`src/rtl/pkg_dtypes.sv`:
```
// rtl/pkg_dtypes.sv - shared execution-unit operand types
package pkg_dtypes;

   typedef logic [7:0]  type_exec_unit_addr;
   typedef logic [15:0] type_exec_unit_data;

endpackage

```
`src/rtl/eu_xbuf_tx_if.sv`:
```
// rtl/eu_xbuf_tx_if.sv - enqueue/xbuf-facing signal bundle of the xbuf transmit queue
interface eu_xbuf_tx_if #(
   parameter int NUM_IDX_BITS = 2
);
   import pkg_dtypes::*;

   type_exec_unit_addr      enq_addr_i;
   type_exec_unit_data      enq_data_i;
   logic                    enq_valid_i;
   logic                    enq_ready_o;
   type_exec_unit_addr      tx_addr_o;
   type_exec_unit_data      tx_data_o;
   logic                    tx_valid_o;
   logic                    tx_success_i;
   logic [NUM_IDX_BITS:0]   count_o;
   logic                    stall_o;

   modport slave (
      input  enq_addr_i, enq_data_i, enq_valid_i, tx_success_i,
      output enq_ready_o, tx_addr_o, tx_data_o, tx_valid_o, count_o, stall_o
   );

   modport master (
      output enq_addr_i, enq_data_i, enq_valid_i, tx_success_i,
      input  enq_ready_o, tx_addr_o, tx_data_o, tx_valid_o, count_o, stall_o
   );

endinterface

```
`src/rtl/eu_xbuf_tx.sv`:
```
// rtl/eu_xbuf_tx.sv - FIFO feeding the xbuf input port, with head-refusal stall monitor
module eu_xbuf_tx
   import pkg_dtypes::*;
#(
   parameter int NUM_IDX_BITS   = 2,
   parameter int STALL_CNT_BITS = 4
) (
   input  logic          clk,
   input  logic          reset_n,
   eu_xbuf_tx_if.slave   xb
);

   localparam int                     DEPTH = 2**NUM_IDX_BITS;
   localparam logic [NUM_IDX_BITS:0]  FULL  = (NUM_IDX_BITS+1)'(DEPTH);
   localparam logic [STALL_CNT_BITS-1:0] SAT = '1;

   type_exec_unit_addr              addr_q [DEPTH];
   type_exec_unit_addr              addr_d [DEPTH];
   type_exec_unit_data              data_q [DEPTH];
   type_exec_unit_data              data_d [DEPTH];
   logic [NUM_IDX_BITS-1:0]         wr_ptr_q, wr_ptr_d;
   logic [NUM_IDX_BITS-1:0]         rd_ptr_q, rd_ptr_d;
   logic [NUM_IDX_BITS:0]           count_q, count_d;
   logic [STALL_CNT_BITS-1:0]       stall_cnt_q, stall_cnt_d;

   logic enq_ready;
   logic tx_valid;
   logic push;
   logic pop;

   // Handshakes depend only on registered occupancy: no bypass when full.
   always_comb begin
      enq_ready = (count_q != FULL);
      tx_valid  = (count_q != '0);
      push      = xb.enq_valid_i & enq_ready;
      pop       = tx_valid & xb.tx_success_i;
   end

   always_comb begin
      addr_d   = addr_q;
      data_d   = data_q;
      wr_ptr_d = wr_ptr_q;
      rd_ptr_d = rd_ptr_q;
      if (push) begin
         addr_d[wr_ptr_q] = xb.enq_addr_i;
         data_d[wr_ptr_q] = xb.enq_data_i;
         wr_ptr_d         = wr_ptr_q + 1'b1;
      end
      if (pop) begin
         rd_ptr_d = rd_ptr_q + 1'b1;
      end
   end

   always_comb begin
      count_d = count_q;
      case ({push, pop})
         2'b10:   count_d = count_q + 1'b1;
         2'b01:   count_d = count_q - 1'b1;
         default: count_d = count_q;
      endcase
   end

   // Counts consecutive refusals of the current head; a pop starts a new head.
   always_comb begin
      stall_cnt_d = stall_cnt_q;
      if (!tx_valid || pop) begin
         stall_cnt_d = '0;
      end else if (stall_cnt_q != SAT) begin
         stall_cnt_d = stall_cnt_q + 1'b1;
      end
   end

   always_ff @(posedge clk or negedge reset_n) begin
      if (!reset_n) begin
         for (int i = 0; i < DEPTH; i++) begin
            addr_q[i] <= '0;
            data_q[i] <= '0;
         end
         wr_ptr_q    <= '0;
         rd_ptr_q    <= '0;
         count_q     <= '0;
         stall_cnt_q <= '0;
      end else begin
         addr_q      <= addr_d;
         data_q      <= data_d;
         wr_ptr_q    <= wr_ptr_d;
         rd_ptr_q    <= rd_ptr_d;
         count_q     <= count_d;
         stall_cnt_q <= stall_cnt_d;
      end
   end

   assign xb.enq_ready_o = enq_ready;
   assign xb.tx_valid_o  = tx_valid;
   assign xb.tx_addr_o   = addr_q[rd_ptr_q];
   assign xb.tx_data_o   = data_q[rd_ptr_q];
   assign xb.count_o     = count_q;
   assign xb.stall_o     = (stall_cnt_q == SAT);

endmodule
```
`src/flat_wrapper.sv`:
```
// flat-port wrapper written by rule: the top's interface ports become plain ports
module eu_xbuf_tx_flat import pkg_dtypes::*;
#(
   parameter int NUM_IDX_BITS   = 2,
   parameter int STALL_CNT_BITS = 4
)
  (clk, reset_n, xb_enq_addr_i, xb_enq_data_i, xb_enq_valid_i, xb_tx_success_i, xb_enq_ready_o, xb_tx_addr_o, xb_tx_data_o, xb_tx_valid_o, xb_count_o, xb_stall_o);
  eu_xbuf_tx_if #(.NUM_IDX_BITS(NUM_IDX_BITS)) xb_i ();
  input  logic clk;
  input  logic reset_n;
  input wire logic [$bits(xb_i.enq_addr_i)-1:0] xb_enq_addr_i;
  input wire logic [$bits(xb_i.enq_data_i)-1:0] xb_enq_data_i;
  input wire logic [$bits(xb_i.enq_valid_i)-1:0] xb_enq_valid_i;
  input wire logic [$bits(xb_i.tx_success_i)-1:0] xb_tx_success_i;
  output wire logic [$bits(xb_i.enq_ready_o)-1:0] xb_enq_ready_o;
  output wire logic [$bits(xb_i.tx_addr_o)-1:0] xb_tx_addr_o;
  output wire logic [$bits(xb_i.tx_data_o)-1:0] xb_tx_data_o;
  output wire logic [$bits(xb_i.tx_valid_o)-1:0] xb_tx_valid_o;
  output wire logic [$bits(xb_i.count_o)-1:0] xb_count_o;
  output wire logic [$bits(xb_i.stall_o)-1:0] xb_stall_o;
  assign xb_i.enq_addr_i = xb_enq_addr_i;
  assign xb_i.enq_data_i = xb_enq_data_i;
  assign xb_i.enq_valid_i = xb_enq_valid_i;
  assign xb_i.tx_success_i = xb_tx_success_i;
  assign xb_enq_ready_o = xb_i.enq_ready_o;
  assign xb_tx_addr_o = xb_i.tx_addr_o;
  assign xb_tx_data_o = xb_i.tx_data_o;
  assign xb_tx_valid_o = xb_i.tx_valid_o;
  assign xb_count_o = xb_i.count_o;
  assign xb_stall_o = xb_i.stall_o;
  eu_xbuf_tx #(.NUM_IDX_BITS(NUM_IDX_BITS), .STALL_CNT_BITS(STALL_CNT_BITS)) u_core (.clk(clk), .reset_n(reset_n), .xb(xb_i));
endmodule
```
`config.mk`:
```
export PLATFORM = ihp-sg13g2
export DESIGN_NAME = eu_xbuf_tx_flat
export DESIGN_NICKNAME = d
export VERILOG_FILES = /design/src/rtl/pkg_dtypes.sv /design/src/rtl/eu_xbuf_tx_if.sv /design/src/rtl/eu_xbuf_tx.sv /design/src/flat_wrapper.sv
export SDC_FILE = /design/constraint.sdc
export NUM_CORES = 1
export LEC_CHECK = 0
export ABC_AREA = 1
export ABC_CLOCK_PERIOD_IN_PS = 950
export BUFFER_PORTS_ARGS = -buffer_cell sg13g2_buf_4
export CORE_MARGIN = 22
export CORE_UTILIZATION = 35
export DETAILED_ROUTE_END_ITERATION = 12
export PLACE_DENSITY = 0.59
export REMOVE_ABC_BUFFERS = 1
export SKIP_CTS_REPAIR_TIMING = 1
export SYNTH_ARGS = -nofsm -noshare
export SYNTH_HDL_FRONTEND = slang
export SYNTH_SLANG_ARGS = --single-unit
export TNS_END_PERCENT = 10
```
`constraint.sdc`:
```
create_clock -name clk -period 0.95 [get_ports clk]
set_input_delay 0.19 -clock clk [delete_from_list [all_inputs] [get_ports clk]]
set_output_delay 0.19 -clock clk [all_outputs]
set_load 0.05 [all_outputs]
```
`ihp-sg13g2_excerpts/config.mk`:
```
# Some lines of ihp-sg13g2/config.mk
# The design's config.mk overrides what is set with ?=.
export DONT_USE_CELLS += \
sg13g2_lgcp_1 \
sg13g2_sighold \
sg13g2_slgcp_1 \
sg13g2_dfrbp_2
export IO_PLACER_V ?= Metal2
export IO_PLACER_H ?= Metal3
export CORE_MARGIN ?= 17.5
export PLACE_DENSITY ?= 0.65
export MIN_ROUTING_LAYER    ?= Metal2
export MAX_ROUTING_LAYER    ?= Metal5
```
`ihp-sg13g2_excerpts/tech.lef`:
```
# Some lines of ihp-sg13g2/lef/sg13g2_tech.lef
LAYER Metal2
  TYPE ROUTING ;
  DIRECTION VERTICAL ;
  PITCH 0.48 ;
  WIDTH 0.20 ;
END Metal2
LAYER Metal3
  TYPE ROUTING ;
  DIRECTION HORIZONTAL ;
  PITCH 0.42 ;
  WIDTH 0.20 ;
END Metal3
LAYER Metal4
  TYPE ROUTING ;
  DIRECTION VERTICAL ;
  PITCH 0.48 ;
  WIDTH 0.20 ;
END Metal4
LAYER Metal5
  TYPE ROUTING ;
  DIRECTION HORIZONTAL ;
  PITCH 0.42 ;
  WIDTH 0.20 ;
END Metal5
# Some lines of ihp-sg13g2/lef/sg13g2_stdcell.lef
SITE CoreSite
  CLASS CORE ;
  SIZE 0.48 BY 3.78 ;
END CoreSite
```
`ihp-sg13g2_excerpts/setRC.tcl`:
```
# Some lines of ihp-sg13g2/setRC.tcl
# kohm/um and pF/um, for estimates until the routed wires are extracted.
set_layer_rc -layer Metal2 -resistance 2.53519E-03 -capacitance 1.69121E-04
set_layer_rc -layer Metal3 -resistance 1.54329E-03 -capacitance 1.82832E-04
set_layer_rc -layer Metal4 -resistance 6.31424E-04 -capacitance 1.66454E-04
set_layer_rc -layer Metal5 -resistance 6.84051E-04 -capacitance 8.57431E-05
set_wire_rc -signal -resistance 2.07259E-03 -capacitance 1.73072E-04
set_wire_rc -clock -resistance 2.48603E-03 -capacitance 1.44812E-04
```
`ihp-sg13g2_excerpts/cells.lib`:
```
/* An excerpt, not the whole library; the values are those that the flow read. Cells: for some kinds
   of gate, the type with the most instances after synthesis of the first run. Some cells of the
   worst setup path after layout of the first run are included. Some of that path's arcs have their
   delay table, in full. Further tables are examples, with their first few index points only.
   Everything else is left out. */
/* ihp-sg13g2/lib/sg13g2_stdcell_typ_1p20V_25C.lib */
library (sg13g2_stdcell_typ_1p20V_25C) {
  delay_model : table_lookup;
  capacitive_load_unit (1,pf);
  leakage_power_unit : "1pW";
  time_unit : "1ns";
  voltage_unit : "1V";
  nom_temperature : 25;
  nom_voltage : 1.2;
  operating_conditions (sg13g2_stdcell_typ_1p20V_25C) {
    process : 1;
    temperature : 25;
    voltage : 1.2;
  }
  lu_table_template (TIMING_DELAY_7x7ds1) {
    variable_1 : input_net_transition;
    variable_2 : total_output_net_capacitance;
  }
  power_lut_template (passive_POWER_7x1ds1) {
    variable_1 : input_transition_time;
  }
  cell (sg13g2_a21oi_1) {
    area : 9.072;
    cell_leakage_power : 114.477;
    pin (Y) {
      direction : "output";
      function : "!((A1*A2)+B1)";
    }
    pin (A1) {
      direction : "input";
      capacitance : 0.00301392;
    }
    pin (A2) {
      direction : "input";
      capacitance : 0.00304949;
    }
    pin (B1) {
      direction : "input";
      capacitance : 0.00287829;
    }
  }
  cell (sg13g2_a21oi_2) {
    area : 14.5152;
    pin (Y) {
      direction : "output";
      function : "!((A1*A2)+B1)";
      timing () {
        related_pin : "A1";
        timing_sense : negative_unate;
        timing_type : combinational;
        cell_fall (TIMING_DELAY_7x7ds1) {
          index_1 ("0.0186, 0.0966, 0.174, 0.3294, 0.6408, 1.263, 2.5074");
          index_2 ("0.001, 0.0468, 0.078, 0.1296, 0.216, 0.36, 0.6");
          values ( \
            "0.0360945, 0.133629, 0.197825, 0.303535, 0.480483, 0.774502, 1.26474", \
            "0.0637239, 0.17566, 0.240317, 0.346135, 0.522742, 0.817585, 1.30751", \
            "0.0806653, 0.212489, 0.280869, 0.38807, 0.564745, 0.85905, 1.34941", \
            "0.103948, 0.270867, 0.350547, 0.467041, 0.647822, 0.942339, 1.43191", \
            "0.136403, 0.357858, 0.45845, 0.598073, 0.801582, 1.10925, 1.60085", \
            "0.179835, 0.48178, 0.614215, 0.795996, 1.04603, 1.40259, 1.93011", \
            "0.237309, 0.647697, 0.831107, 1.07427, 1.40553, 1.85557, 2.48591" \
          );
        }
      }
    }
    pin (A1) {
      direction : "input";
      capacitance : 0.00581304;
    }
    pin (A2) {
      direction : "input";
      capacitance : 0.00608028;
    }
    pin (B1) {
      direction : "input";
      capacitance : 0.00564011;
    }
  }
  cell (sg13g2_buf_16) {
    area : 45.36;
    pin (X) {
      direction : "output";
      function : "A";
      timing () {
        related_pin : "A";
        timing_sense : positive_unate;
        timing_type : combinational;
        cell_rise (TIMING_DELAY_7x7ds1) {
          index_1 ("0.0186, 0.0966, 0.174, 0.3294, 0.6408, 1.263, 2.5074");
          index_2 ("0.001, 0.3744, 0.624, 1.0368, 1.728, 2.88, 4.8");
          values ( \
            "0.0559696, 0.129942, 0.174003, 0.246122, 0.366899, 0.567565, 0.901839", \
            "0.09361, 0.168776, 0.212744, 0.284899, 0.405533, 0.606663, 0.940961", \
            "0.118026, 0.195208, 0.238981, 0.311206, 0.431669, 0.632459, 0.966917", \
            "0.153532, 0.234971, 0.278392, 0.350112, 0.470125, 0.670778, 1.00496", \
            "0.20233, 0.294003, 0.336776, 0.408536, 0.527923, 0.72739, 1.06152", \
            "0.267844, 0.375442, 0.419163, 0.490642, 0.60992, 0.808407, 1.14129", \
            "0.357741, 0.487835, 0.534002, 0.609052, 0.728364, 0.926306, 1.25873" \
          );
        }
      }
    }
    pin (A) {
      direction : "input";
      capacitance : 0.0170499;
    }
  }
  cell (sg13g2_dfrbpq_1) {
    area : 48.9888;
    cell_leakage_power : 510.516;
    pin (Q) {
      direction : "output";
      function : "IQ";
    }
    pin (CLK) {
      direction : "input";
      capacitance : 0.00276968;
      internal_power () {
        rise_power (passive_POWER_7x1ds1) {
          index_1 ("0.0186, 0.0966");
          values ( \
            "0.0110468, 0.0106605" \
          );
        }
      }
    }
    pin (D) {
      direction : "input";
      capacitance : 0.00141962;
    }
    pin (RESET_B) {
      direction : "input";
      capacitance : 0.00508666;
    }
    ff (IQ,IQN) {
      clear : "RESET_B'";
      clocked_on : "CLK";
      next_state : "D";
    }
  }
  cell (sg13g2_dfrbpq_2) {
    area : 50.8032;
    pin (Q) {
      direction : "output";
      function : "IQ";
      timing () {
        related_pin : "CLK";
        timing_sense : non_unate;
        timing_type : rising_edge;
        cell_rise (TIMING_DELAY_7x7ds1) {
          index_1 ("0.0186, 0.0966, 0.174, 0.3294, 0.6408, 1.263, 2.5074");
          index_2 ("0.001, 0.0468, 0.078, 0.1296, 0.216, 0.36, 0.6");
          values ( \
            "0.167479, 0.239245, 0.282804, 0.354412, 0.474129, 0.673521, 1.006", \
            "0.205028, 0.276785, 0.320311, 0.392013, 0.511729, 0.711206, 1.04357", \
            "0.230715, 0.302456, 0.345941, 0.417511, 0.537241, 0.736556, 1.0695", \
            "0.269105, 0.340814, 0.384362, 0.455974, 0.575667, 0.774967, 1.10725", \
            "0.3243, 0.396061, 0.439583, 0.511148, 0.630938, 0.830225, 1.16242", \
            "0.400433, 0.47233, 0.515871, 0.587529, 0.707205, 0.906748, 1.23883", \
            "0.502744, 0.575123, 0.618683, 0.690349, 0.810033, 1.00941, 1.34157" \
          );
        }
      }
    }
    pin (CLK) {
      direction : "input";
      capacitance : 0.00277906;
    }
    pin (D) {
      direction : "input";
      capacitance : 0.00142328;
    }
    pin (RESET_B) {
      direction : "input";
      capacitance : 0.00513072;
    }
    ff (IQ,IQN) {
      clear : "RESET_B'";
      clocked_on : "CLK";
      next_state : "D";
    }
  }
  cell (sg13g2_nand2_1) {
    area : 7.2576;
    cell_leakage_power : 81.2456;
    pin (Y) {
      direction : "output";
      function : "!(A*B)";
    }
    pin (A) {
      direction : "input";
      capacitance : 0.00288593;
    }
    pin (B) {
      direction : "input";
      capacitance : 0.00297812;
    }
  }
  cell (sg13g2_o21ai_1) {
    area : 9.072;
    cell_leakage_power : 126.64;
    pin (Y) {
      direction : "output";
      function : "!((A1+A2)*B1)";
    }
    pin (A1) {
      direction : "input";
      capacitance : 0.00337155;
    }
    pin (A2) {
      direction : "input";
      capacitance : 0.0033406;
    }
    pin (B1) {
      direction : "input";
      capacitance : 0.00320963;
    }
  }
}
```
After elaboration in Yosys (flattened, before gate mapping)
Index checks and enable logic that the tools add are counted.
{"block": "classes", "muxes": 15, "bitwise_logic": 4, "addsub": 5, "magnitude_cmp": 3, "reduce_logical": 6, "n_eq_ne": 5}
{"cell": "64-bit bitwise mux", "count": 1}
{"cell": "16-bit 2-to-1 mux", "count": 3}
{"cell": "16-bit binary-select mux with 2-bit select", "count": 1}
{"cell": "32-bit bitwise mux", "count": 1}
{"cell": "16-bit demux with 2-bit select", "count": 1}
{"cell": "8-bit 2-to-1 mux", "count": 3}
{"cell": "8-bit binary-select mux with 2-bit select", "count": 1}
{"cell": "8-bit demux with 2-bit select", "count": 1}
{"cell": "4-bit 2-to-1 mux", "count": 2}
{"cell": "3-bit >= comparator (second input constant)", "count": 2}
{"cell": "2-bit NOT with 3-bit output", "count": 2}
{"cell": "3-bit one-hot mux with 2 select lines", "count": 1}
{"cell": "2-bit by 1-bit adder with 2-bit output (second input constant)", "count": 2}
{"cell": "4-bit by 1-bit adder with 4-bit output (second input constant)", "count": 1}
{"cell": "4-bit equality test (second input constant)", "count": 1}
{"cell": "4-bit inequality test (second input constant)", "count": 1}
{"cell": "2-bit nonzero test", "count": 2}
{"cell": "3-bit by 1-bit adder with 3-bit output (second input constant)", "count": 1}
{"cell": "3-bit by 1-bit < comparator with 1-bit output (second input constant)", "count": 1}
{"cell": "3-bit inequality test (second input constant)", "count": 1}
{"cell": "3-bit nonzero test", "count": 1}
{"cell": "3-bit by 1-bit subtractor with 3-bit output (second input constant)", "count": 1}
{"cell": "1-bit bitwise AND", "count": 2}
{"cell": "2-bit by 1-bit equality test with 1-bit output (second input constant)", "count": 1}
{"cell": "4 further kinds", "count": 4}
{"block": "totals", "ff_bits": 107, "input_bits": 28, "output_inout_bits": 30, "elab_cells": 50}

Longest topological paths before layout
Gate-level depths: netlist of the first run.
{"block": "logic_depth", "ltp_word": 6, "mapped_depth": 7, "depth_no_buf": 7}

Least setup slack after synthesis of the first run
No wires, ideal clock.
{"block": "synth_timing", "kind": "register to register", "startpoint": "reg u_core.count_q[0] (netlist: u_core.xb.count_o[0])", "endpoint": "reg u_core.count_q[2] (netlist: u_core.xb.count_o[2])", "period_less_slack_ps": 1272, "setup_slack_ps": -322, "setup_time_ps": 125, "stages_incl_launch_ff": 8, "t_required_ps": 825, "n_path_buf": 0, "arrival_time_ps": 1147, "cell_sequence": "dfrbpq_1 nor2_2 nand2_1 nand2_2 nand2_1 nand2_1 nand2_1 a21oi_1"}
{"block": "synth_via", "elab_chain_cells": 4, "word_cells_on_any_way": 10, "cone_classes": "add/sub (2); eq/ne (3); mux (1); bitwise (2); reduce/logical (2)"}
{"item": "start: declaration", "line_no": "eu_xbuf_tx.sv:23", "rtl": "logic [NUM_IDX_BITS:0] count_q, count_d;"}
{"item": "start signal: assignment", "line_no": "eu_xbuf_tx.sv:88", "rtl": "count_q <= count_d;"}
{"item": "3-bit inequality test (*)", "line_no": "eu_xbuf_tx.sv:33", "rtl": "enq_ready = (count_q != FULL);"}
{"item": "named net xb_enq_ready_o", "line_no": "flat_wrapper.sv:15", "rtl": "output wire logic [$bits(xb_i.enq_ready_o)-1:0] xb_enq_ready_o;"}
{"item": "1-bit bitwise AND (*)", "line_no": "eu_xbuf_tx.sv:35", "rtl": "push = xb.enq_valid_i & enq_ready;"}
{"item": "2-bit by 1-bit equality test with 1-bit output or 2-bit equality test (tied branches)", "line_no": "eu_xbuf_tx.sv:56", "rtl": "case ({push, pop})"}
{"item": "3-bit one-hot mux with 2 select lines or 2-bit nonzero test (tied branches)"}
The timed path passes the listed nets; every way through them passes the cells marked *.
A chain may end at the register's enable or synchronous reset.

Worst setup path in the final report of the first run
{"block": "layout_timing", "startpoint": "reg u_core.rd_ptr_q[0]", "endpoint": "out xb_tx_data_o[10]"}
{"block": "layout_via", "elab_chain_cells": 4}
{"item": "start: declaration", "line_no": "eu_xbuf_tx.sv:22", "rtl": "logic [NUM_IDX_BITS-1:0] rd_ptr_q, rd_ptr_d;"}
{"item": "start signal: assignment", "line_no": "eu_xbuf_tx.sv:87", "rtl": "rd_ptr_q <= rd_ptr_d;"}
{"item": "2-bit NOT with 3-bit output (not written as such)", "line_no": "eu_xbuf_tx.sv:96", "rtl": "assign xb.tx_data_o = data_q[rd_ptr_q];"}
{"item": "16-bit binary-select mux with 2-bit select", "line_no": "eu_xbuf_tx.sv:96"}
{"item": "16-bit 2-to-1 mux (not written as such) (2 in series)", "line_no": "eu_xbuf_tx.sv:96"}
{"item": "end: declaration", "line_no": "flat_wrapper.sv:17", "rtl": "output wire logic [$bits(xb_i.tx_data_o)-1:0] xb_tx_data_o;"}
No other way between the ends. The select of a mux whose other input is x is not followed.

The excerpt's cells in the synthesized netlist of the first run
{"lib_cell": "nand2_1", "count": 155, "area_um2": 1124.9}
{"lib_cell": "dfrbpq_1", "count": 107, "area_um2": 5241.8}
{"lib_cell": "o21ai_1", "count": 99, "area_um2": 898.1}
{"lib_cell": "a21oi_1", "count": 56, "area_um2": 508.0}
{"lib_cell": "buf_16", "count": 2, "area_um2": 90.7}
{"lib_cell": "a21oi_2", "count": 1, "area_um2": 14.5}
{"lib_cell": "other types (14)", "count": 121, "area_um2": 1196.6}
{"lib_cell": "total", "count": 541, "area_um2": 9074.7}

Cell delays on the worst setup path of the routed design of the first run
Loads are pin plus wire capacitance. Wire resistance can move a delay away from a plain table lookup.
{"block": "layout_path_start", "kind": "register to output", "launch_clock_arrival_ns": 0.2919}
{"lib_cell": "dfrbpq_2", "arc": "CLK -> Q", "edges": "rise -> rise", "input_wire_delay_ns": 0.0000, "in_slew_ns": 0.0288, "fanout": 4, "load_pF": 0.0363, "cell_delay_ns": 0.2276, "out_arrival_ns": 0.5195}
{"lib_cell": "buf_8", "arc": "A -> X", "edges": "rise -> rise", "input_wire_delay_ns": 0.0002, "in_slew_ns": 0.0839, "fanout": 3, "load_pF": 0.0285, "cell_delay_ns": 0.0984, "out_arrival_ns": 0.6181}
{"lib_cell": "buf_16", "arc": "A -> X", "edges": "rise -> rise", "input_wire_delay_ns": 0.0002, "in_slew_ns": 0.0298, "fanout": 8, "load_pF": 0.0650, "cell_delay_ns": 0.0735, "out_arrival_ns": 0.6917}
{"lib_cell": "buf_16", "arc": "A -> X", "edges": "rise -> rise", "input_wire_delay_ns": 0.0022, "in_slew_ns": 0.0296, "fanout": 6, "load_pF": 0.0296, "cell_delay_ns": 0.0669, "out_arrival_ns": 0.7608}
{"lib_cell": "a21oi_2", "arc": "A1 -> Y", "edges": "rise -> fall", "input_wire_delay_ns": 0.0002, "in_slew_ns": 0.0216, "fanout": 1, "load_pF": 0.0044, "cell_delay_ns": 0.0446, "out_arrival_ns": 0.8056}
{"lib_cell": "a22oi_1", "arc": "B1 -> Y", "edges": "fall -> rise", "input_wire_delay_ns": 0.0000, "in_slew_ns": 0.0370, "fanout": 1, "load_pF": 0.0162, "cell_delay_ns": 0.1545, "out_arrival_ns": 0.9601}
{"lib_cell": "buf_8", "arc": "A -> X", "edges": "rise -> rise", "input_wire_delay_ns": 0.0003, "in_slew_ns": 0.1680, "fanout": 1, "load_pF": 0.0546, "cell_delay_ns": 0.1377, "out_arrival_ns": 1.0981}
{"block": "layout_capture", "arrival_time_ns": 1.0991, "t_required_ns": 0.7600, "setup_slack_ns": -0.3391}

==> flow_summary_export.csv, run 1 <==
group,metric,value,unit
timing,fin_crit_sh,136,%
worst_setup_path,worst_setup_path_end_kind,"output pin",
timing,hold_viol,0,
drt,ant_nets,0,
placement,port_buffers,57,
floorplanning,die_h,205,um
placement,dp_hpwl,13400,um
finish,final_area,11900,sq um
worst_setup_path,crit_required,0.76,ns
worst_setup_path,cp_max_fo,8,
floorplanning,start_util,35.6,%
worst_setup_path,crit_path_start,"u_core.rd_ptr_q[0]$_DFFE_PN0P_",
synthesis,netlist_instances,541,
synthesis,synth_area_leaders,"dfrbpq_1 58%, nand2_1 12%, o21ai_1 9.9%",
synthesis,yosysSeqAreaShare,57.8,%
finish,area_delta_synth_final,31.4,%
hold_path,holdCritPathClass,"primary input to flop",
drt,drt-total-wl,17400,um
global_routing,grt_start_max_net_pins,17,
timing,clock.fmax,776,MHz
synthesis,synth_common_cells,"155 x nand2_1, 107 x dfrbpq_1, 99 x o21ai_1, 56 x a21oi_1, 38 x inv_1",
timing,setup_viol,48,
finish,drive_gt1_share,27.1,%
floorplanning,tapCellCount,0,
global_routing,grt_overflow_total,0,
global_routing,antenna_found_initial,0,
drt,drcViolationCount,0,
clock_tree,cts_tree,"done",
finish,nets,703,
timing,fin_worst_skew,0.00463,ns
global_routing,grt_pass1_vias,4330,
drt,drt-vias-per-instance,6.07,
synthesis,synth.most_common_cell,"nand2_1",
worst_setup_path,r2r_start,"u_core.xb.count_o[0]$_DFFE_PN0P_",
pwr,power.total,22600,uW
synthesis,syn_avg_cell_area,16.8,sq um
finish,diodes,0,
synthesis,yosysTopAreaCellShare,57.8,%
global_routing,gr-usage-metal2,13.3,%
timing,worst_slew_pin_slew,0.228,ns
timing,fanout_violations,1,
drt,dr.pass1.iters,4,
outcome,status,"finished with violations",
clock_tree,cts_buffer_depth,2,
clock_tree,cts_buffers,17,
outcome,violations,"max-fanout violations, negative setup slack",
placement,dpl_cell_area,10600,sq um
drt,wire_per_inst,25.7,um
run,cap_violations,0,
timing,slew_viol_final,0,
synthesis,synth.distinct_cells,20,
synthesis,syn_area,9080,sq um
clock_tree,root_buffer,"buf_8",
floorplanning,die_w,205,um
finish,nFillCells,1493,
synthesis,yosysTopAreaCell,"dfrbpq_1",
worst_setup_path,critical_path.startpoint_type,"flop",
pwr,leakagePower,0.951,uW
pwr,peakVddDrop,0.0363,V
floorplanning,io_pins,58,
drt,drt-initial-drc-count,167,
floorplanning,rows,42,
floorplanning,die_area,42000,sq um
global_routing,grt_pass1_wl,27200,um
placement,routabilityCongestion,0.516,
timing,min_period,1.29,ns
global_routing,use_metal3,9.44,%
clock_tree,htree_levels,4,
worst_setup_path,crit_arrival,1.10,ns
timing,rsz0062_at_grt,"yes",
synthesis,ys_warn_count,1,
global_routing,grt.busiest_layer,"Metal2",
pwr,powerDensity,1890,nW/um^2
synthesis,yosys_register_bits,107,
clock_tree,clock_latency,0.30,ns
clock_tree,clock-sinks,107,
worst_setup_path,setup.worst_path.class,"flop to output pin",
timing,relSlewSlack,90.9,%
floorplanning,coreArea,25500,sq um
global_routing,track_usage,5.59,%
clock_tree,clk_pin_slew,0.03,ns
drt,vias,4115,
timing,finalWorstSetupSlack,-0.339,ns
global_routing,use_metal4,0.0106,%
synthesis,synth_flop_cell,"dfrbpq_1",
hold_path,hold_start,"xb_enq_addr_i[1]",
final timing paths:
path	end	slack (ns)	depth (start not counted)
setup / recovery	xb_tx_data_o[10]	-0.34	6
hold / removal	u_core.addr_q[25]$_DFFE_PN0P_	0.12	3
setup reg to reg	u_core.data_q[51]$_DFFE_PN0P_	-0.05	6
hold reg to reg	u_core.addr_q[3]$_DFFE_PN0P_	0.29	2
max in group asynchronous	u_core.data_q[49]$_DFFE_PN0P_	0.48	3
min in group asynchronous	u_core.data_q[58]$_DFFE_PN0P_	0.13	1
layer usage:
metal / routed length, um / vias to the layer above
Metal5: 0 / -
Metal3: 8040 / 47
Metal1: - / 2149
Metal2: 9220 / 1919
Metal4: 168 / 0
power by group:
group	internal (uW)	switching (uW)	total (uW)
registers	8930	738	9670
clock network	2540	1270	3810
logic	4300	4780	9070
total	15800	6790	22600
cells by family after synthesis:
family	Yosys count	synth area share, %
AOI/OAI and AO/OA	180	18.5
buffers and inverters	78	9.00
DFF	107	57.8
and+or+nand+nor	172	14.1
xor gates and xnor gates	4	0.640
worst max-delay path, cell delays in order (launching register included):
cell,delay (ns)
dfrbpq_2,0.23
buf_8,0.10
buf_16,0.07
buf_16,0.07
a21oi_2,0.04
a22oi_1,0.15
buf_8,0.14
stage by stage:
step           hold WS, ns  utilization, %  setup TNS (ns)  setup WS (ns)  std cells
3_3_place_gp         0.275            41.3           -5.46        -0.0815        653
5_1_grt              0.109            46.7          -15.67         -0.388        678
2_1_floorplan        0.268               -         -120.65          -1.02        501
6_report             0.124            46.7           -7.86         -0.339        678
3_5_place_dp         0.281            41.3           -7.26         -0.129        653
4_1_cts             0.0996            44.4          -11.09         -0.412        675
final cells by class:
type	count	area (sq um)	area share, %
clock buffers	17	749	6.29
clock inverters	5	27.2	0.228
inverters	38	218	1.83
multi-input cells	356	3110	26.1
flip-flops and latches	107	5250	44.1
repair buffers	155	2570	21.5
state kept, by name, indices dropped and copies added, names as in the netlist:
name and count:
u_core.stall_cnt_q 4, u_core.data_q 64, u_core.rd_ptr_q 2, u_core.addr_q 32
u_core.wr_ptr_q 2, u_core.xb.count_o 3
layout by cell type, fill, tap and decap left out, types with 2 or more instances in the layout:
cell / instances
inv_4: 2
nor2_2: 2
o21ai_1: 99
buf_1: 23
buf_8: 50
a21oi_1: 49
dfrbpq_2: 6
dfrbpq_1: 101
a22oi_1: 24
inv_1: 41
xnor2_1: 3
buf_16: 22
nand2_2: 17
nor2b_1: 2
a21oi_2: 8
buf_2: 27
buf_4: 50
nand3_1: 5
nand2_1: 141
nor2_1: 4
Power figures use the tool's default switching activity.
==> run 2: changes to the inputs <==
--- a/config.mk
+++ b/config.mk
@@ -9,9 +9,9 @@
 export ABC_CLOCK_PERIOD_IN_PS = 950
 export BUFFER_PORTS_ARGS = -buffer_cell sg13g2_buf_4
 export CORE_MARGIN = 22
-export CORE_UTILIZATION = 35
+export CORE_UTILIZATION = 52
 export DETAILED_ROUTE_END_ITERATION = 12
-export PLACE_DENSITY = 0.59
+export PLACE_DENSITY = 0.81
 export REMOVE_ABC_BUFFERS = 1
 export SKIP_CTS_REPAIR_TIMING = 1
 export SYNTH_ARGS = -nofsm -noshare
==> flow_summary_export.csv, run 2 (synthesis results as in run 1) <==
group,metric,value,unit
worst_setup_path,worstPathCellList,"inv_4 -> buf_8 -> buf_8 -> nand2_1 -> a22oi_1 -> buf_8",
worst_setup_path,crit_required,0.76,ns
run,cap_violations,0,
drt,wire_per_inst,26.2,um
drt,drt-total-wl,17700,um
floorplanning,rows,34,
worst_setup_path,worst_setup_path_end_kind,"output pin",
timing,finalWorstSetupSlack,-0.343,ns
clock_tree,cts_tree,"done",
outcome,violations,"max-fanout violations, negative setup slack",
floorplanning,die_h,176,um
finish,drive_gt1_share,27.9,%
worst_setup_path,cp_slowest_cell,"dfrbpq_2",
worst_setup_path,critical_path.startpoint_type,"flop",
worst_setup_path,cpMostUsedCell,"buf_8",
floorplanning,io_pins,58,
drt,dr.pass1.iters,4,
worst_setup_path,reg2reg_depth,6,
clock_tree,clock-sinks,107,
floorplanning,die_area,31000,sq um
clock_tree,cts_buffers,17,
global_routing,track_usage,7.53,%
pwr,leakagePower,0.445,uW
timing,slew_viol_final,0,
finish,diodes,0,
finish,largest_register_ffs,64,
drt,vias,4240,
clock_tree,clock_latency,0.35,ns
drt,drcViolationCount,0,
pwr,peakVddDrop,0.0572,V
drt,drt-vias-per-instance,6.30,
global_routing,grt_pass1_vias,4358,
worst_setup_path,critPathMaxStageDelay,0.22,ns
pwr,powerDensity,1850,nW/um^2
floorplanning,start_util,53.5,%
drt,drt-initial-drc-count,208,
timing,hold_viol,0,
finish,nets,698,
timing,relSlewSlack,92.1,%
worst_setup_path,cp_max_fo,8,
finish,largest-register,"u_core.data_q",
timing,clock.fmax,773,MHz
timing,worst_slew_pin_slew,0.197,ns
worst_setup_path,crit_buf_inv,4,
worst_setup_path,setup.worst_path.class,"flop to output pin",
timing,min_period,1.29,ns
clock_tree,htree_levels,4,
timing,rsz0062_at_grt,"yes",
outcome,status,"finished with violations",
finish,nFillCells,764,
global_routing,grt_overflow_total,0,
global_routing,antenna_found_initial,0,
clock_tree,clk_pin_slew,0.04,ns
timing,fin_worst_skew,0.0106,ns
timing,fin_crit_sh,136,%
floorplanning,coreArea,17000,sq um
timing,fanout_violations,1,
timing,timing.setup.tns,-8.73,ns
finish,reg.largest.list,"u_core.data_q x64, u_core.addr_q x32, u_core.stall_cnt_q x4",
clock_tree,cts_buffer_depth,2,
placement,routabilityCongestion,0.511,
floorplanning,tapCellCount,0,
worst_setup_path,crit_family,"buffers and inverters",
placement,dp_hpwl,13100,um
placement,port_buffers,57,
global_routing,grt_start_max_net_pins,17,
clock_tree,root_buffer,"buf_4",
finish,area_delta_synth_final,27.2,%
drt,ant_nets,0,
global_routing,grt_pass1_wl,27200,um
finish,mostFrequentLayoutCells,"138 x nand2_1, 103 x dfrbpq_1, 99 x o21ai_1, 60 x buf_4, 58 x buf_8",
hold_path,holdCritPathClass,"primary input to async pin",
floorplanning,die_w,176,um
finish,fin_util,68.0,%
worst_setup_path,worst-path-stages,6,
finish,final_common_cell,"nand2_1",
worst_setup_path,crit_arrival,1.10,ns
timing,setup_viol,59,
-- run 2: changes by cell type in the layout (fill, tap and decap cells not counted), sizes merged --
cell / previous run / this run
buf: 172 / 167
-- run 2: through the flow --
stage          power (uW)  hold slack, ns  instances  worst slack [ns]  instance area (sq um)
2_1_floorplan       13600           0.268        501             -1.02                   8470
3_3_place_gp        16900           0.276        647           -0.0511                  10400
3_5_place_dp        17200           0.281        647           -0.0753                  10400
4_1_cts             19600          0.0549        669            -0.439                  10900
5_1_grt             22300          0.0472        673            -0.426                  11500
6_report            21300          0.0637        673            -0.343                  11500
-- run 2: worst paths after layout --
path / startpoint / end / slack [ns]
max in group asynchronous: reset_n / u_core.data_q[56]$_DFFE_PN0P_ / 0.56
min reg2reg: u_core.data_q[58]$_DFFE_PN0P_ / u_core.data_q[58]$_DFFE_PN0P_ / 0.29
max reg2reg: u_core.xb.count_o[2]$_DFFE_PN0P_ / u_core.addr_q[2]$_DFFE_PN0P_ / -0.06
min in group clk: xb_enq_data_i[10] / u_core.data_q[58]$_DFFE_PN0P_ / 0.07
min: reset_n / u_core.addr_q[12]$_DFFE_PN0P_ / 0.06
max: u_core.rd_ptr_q[0]$_DFFE_PN0P_ / xb_tx_data_o[1] / -0.34
-- run 2: power breakdown --
| part | internal, uW | switching (uW) | total (uW) |
|---|---|---|---|
| logic | 4370 | 4860 | 9230 |
| registers | 8910 | 812 | 9720 |
| clock network | 1290 | 1090 | 2370 |
-- run 2: worst register-to-register path, stage by stage (launching register included) --
cell and delay [ns]:
dfrbpq_2 0.22, a21oi_2 0.13, nand3_1 0.13, buf_2 0.15, buf_4 0.11, nand2_1 0.06
o21ai_1 0.08
-- run 2: final cells by class --
cell class / instances / area (sq um) / area share, %
sequential: 107 / 5250 / 45.5
multi-input combinational: 356 / 3140 / 27.2
clock inverter: 5 / 27.2 / 0.236
timing repair buffer: 150 / 2510 / 21.8
clock buffer: 17 / 392 / 3.40
inverter: 38 / 218 / 1.89
-- run 2: per-layer routing --
metal	vias to the layer above	track usage, %	wire, um
Metal5	-	0	0
Metal4	0	0	518
Metal3	103	11.8	7610
Metal2	1999	19.3	9530
Metal1	2138	-	-
==> run 3: changes to the inputs <==
--- a/config.mk
+++ b/config.mk
@@ -5,13 +5,12 @@
 export SDC_FILE = /design/constraint.sdc
 export NUM_CORES = 1
 export LEC_CHECK = 0
-export ABC_AREA = 1
+export ABC_AREA = 0
 export ABC_CLOCK_PERIOD_IN_PS = 950
 export BUFFER_PORTS_ARGS = -buffer_cell sg13g2_buf_4
-export CORE_MARGIN = 22
-export CORE_UTILIZATION = 52
+export CORE_UTILIZATION = 30
 export DETAILED_ROUTE_END_ITERATION = 12
-export PLACE_DENSITY = 0.81
+export PLACE_DENSITY = 0.53
 export REMOVE_ABC_BUFFERS = 1
 export SKIP_CTS_REPAIR_TIMING = 1
 export SYNTH_ARGS = -nofsm -noshare
==> flow_summary_export.csv, run 3 <==
group,metric,value,unit
outcome,status,"finished with violations",
outcome,violations,"max-fanout violations, negative setup slack",
synthesis,syn_avg_cell_area,29.8,sq um
drt,drt-initial-drc-count,201,
finish,drive_gt1_share,31.4,%
finish,mostFrequentLayoutCells,"101 x dfrbpq_1, 96 x mux2_1, 57 x buf_4, 28 x buf_8, 24 x mux4_1",
synthesis,synth_flop_cell,"dfrbpq_1",
finish,final_common_cell,"dfrbpq_1",
synthesis,netlist_instances,303,
synthesis,syn_area,9020,sq um
timing,fanout_violations,1,
run,cap_violations,0,
timing,fin_worst_skew,0.00417,ns
worst_setup_path,crit_required,0.76,ns
timing,finalWorstSetupSlack,-0.361,ns
clock_tree,root_buffer,"buf_8",
timing,setup_viol,67,
worst_setup_path,crit_arrival,1.12,ns
timing,relSlewSlack,93.0,%
synthesis,yosysTopAreaCell,"dfrbpq_1",
pwr,leakagePower,1.24,uW
finish,seqCellArea,5250,sq um
placement,dp_hpwl,11600,um
placement,dpl.cell_count,403,
floorplanning,coreArea,29400,sq um
finish,nets,455,
finish,largest_register_ffs,64,
drt,vias,2883,
floorplanning,rows,45,
pwr,power.total,22700,uW
synthesis,synth.most_common_cell,"dfrbpq_1",
drt,wl_metal3,7430,um
synthesis,synth.distinct_cells,26,
drt,ant_nets,0,
finish,multi_input_area,3160,sq um
worst_setup_path,cp_max_fo,8,
global_routing,antenna_found_initial,0,
clock_tree,htree_levels,4,
timing,worst_slew_pin_slew,0.177,ns
clock_tree,clock_latency,0.30,ns
drt,wl_metal4,90,um
placement,routabilityCongestion,0.487,
timing,rsz0062_at_grt,"yes",
synthesis,yosysTopAreaCellShare,58.1,%
finish,final_cells,430,
finish,area_delta_synth_final,25.2,%
synthesis,synth_area_leaders,"dfrbpq_1 58%, mux2_1 19%, mux4_1 10%",
global_routing,grt_pass1_vias,3394,
drt,topRoutingLayerUsed,"Metal4",
floorplanning,die_h,208,um
synthesis,ys_warn_count,1,
worst_setup_path,worst_setup_path_end_kind,"output pin",
clock_tree,cts_buffers,17,
timing,clock.fmax,763,MHz
global_routing,grt_overflow_total,0,
drt,wire_per_inst,36.4,um
clock_tree,cts_tree,"done",
synthesis,yosys_register_bits,107,
clock_tree,clk_pin_slew,0.03,ns
timing,hold_viol,0,
timing,fin_crit_sh,138,%
drt,drt-vias-per-instance,6.70,
worst_setup_path,ff2ff_setup_slack,-0.07,ns
timing,slew_viol_final,0,
synthesis,synth_common_cells,"107 x dfrbpq_1, 96 x mux2_1, 24 x mux4_1, 9 x buf_16, 6 x nor3_1",
worst_setup_path,critical_path.startpoint_type,"flop",
hold_path,holdCritPathClass,"primary input to flop",
drt,drt-total-wl,15700,um
floorplanning,start_util,30.7,%
floorplanning,tapCellCount,0,
floorplanning,die_w,208,um
worst_setup_path,setup.worst_path.class,"flop to output pin",
drt,metal2_length,8130,um
floorplanning,io_pins,58,
finish,largest-register,"u_core.data_q",
finish,reg.largest.list,"u_core.data_q x64, u_core.addr_q x32, u_core.stall_cnt_q x4",
global_routing,grt_start_max_net_pins,17,
finish,diodes,0,
global_routing,grt_pass1_wl,24100,um
timing,timing.setup.tns,-8.95,ns
global_routing,track_usage,5.07,%
clock_tree,clock-sinks,107,
clock_tree,cts_buffer_depth,2,
placement,port_buffers,57,
finish,nFillCells,1723,
pwr,powerDensity,2010,nW/um^2
timing,min_period,1.31,ns
synthesis,yosysSeqAreaShare,58.1,%
drt,drcViolationCount,0,
drt,dr.pass1.iters,4,
pwr,peakVddDrop,0.0133,V
floorplanning,die_area,43400,sq um
run 3: cell count changes after synthesis, sizes merged, moves of 3 or more:
cell	delta
nand2b	+3
nand2	-152
inv	-33
o21ai	-94
mux4	+24
nor3	+5
and4	+3
a21oi	-52
a22oi	-23
buf	-18
mux2	+96
run 3: area by class of cell:
type | instances | share of cell area (%)
Clock inverter | 5 | 0.241
Sequential cell | 107 | 46.5
Multi-Input combinational cell | 169 | 28.0
Inverter | 5 | 0.241
Timing Repair Buffer | 127 | 18.3
Clock buffer | 17 | 6.64
run 3: worst paths after layout:
kind	start	end	cells past startpoint
max in group asynchronous	reset_n	u_core.data_q[37]$_DFFE_PN0P_	3
worst min-delay path	xb_tx_success_i	u_core.xb.count_o[2]$_DFFE_PN0P_	2
worst max-delay path	u_core.rd_ptr_q[0]$_DFFE_PN0P_	xb_tx_addr_o[4]	5
worst max register to register	u_core.xb.count_o[1]$_DFFE_PN0P_	u_core.data_q[5]$_DFFE_PN0P_	6
min in group asynchronous	reset_n	u_core.addr_q[3]$_DFFE_PN0P_	1
worst min register to register	u_core.stall_cnt_q[0]$_DFFE_PN0P_	u_core.stall_cnt_q[0]$_DFFE_PN0P_	1
run 3: power breakdown:
part	internal (uW)	switching, uW	total, uW
logic	5030	3930	8970
clock network	2540	1310	3850
registers	9170	763	9930
total	16700	6000	22700
run 3: cells by family (layout without fill, tap and decap cells):
| group | Yosys count | count (layout) | share of synthesized area [%] |
|---|---|---|---|
| AND/OR/NAND/NOR | 31 | 31 | 3.18 |
| flip-flops | 107 | 107 | 58.1 |
| AO/OA/AOI/OAI | 13 | 13 | 1.45 |
| multiplexers | 120 | 120 | 29.5 |
| buffers and inverters | 27 | 154 | 6.98 |
| XOR/XNOR | 5 | 5 | 0.805 |
run 3: metal layers:
metal | vias to the layer above | track usage (%)
Metal5 | - | 0
Metal2 | 1376 | 11.9
Metal1 | 1486 | -
Metal3 | 21 | 8.66
Metal4 | 0 | 0
run 3: metrics by stage:
| stage | setup slack, ns | utilization (%) | instance area, sq um | hold slack [ns] |
|---|---|---|---|---|
| CTS | -1.22 | 37.2 | 10900 | 0.0660 |
| finish | -0.361 | 38.4 | 11300 | 0.0860 |
| detailed placement | -0.887 | 34.5 | 10200 | 0.303 |
| global placement | -0.0410 | 34.5 | 10100 | 0.295 |
| global route | -0.425 | 38.4 | 11300 | 0.0645 |
| floorplan | -1.19 | - | 8420 | 0.272 |
run 3: worst max-delay path: stages (launching register included):
cell	delay, ns
dfrbpq_2	0.22
buf_16	0.09
buf_16	0.06
buf_16	0.08
mux4_1	0.26
buf_8	0.11
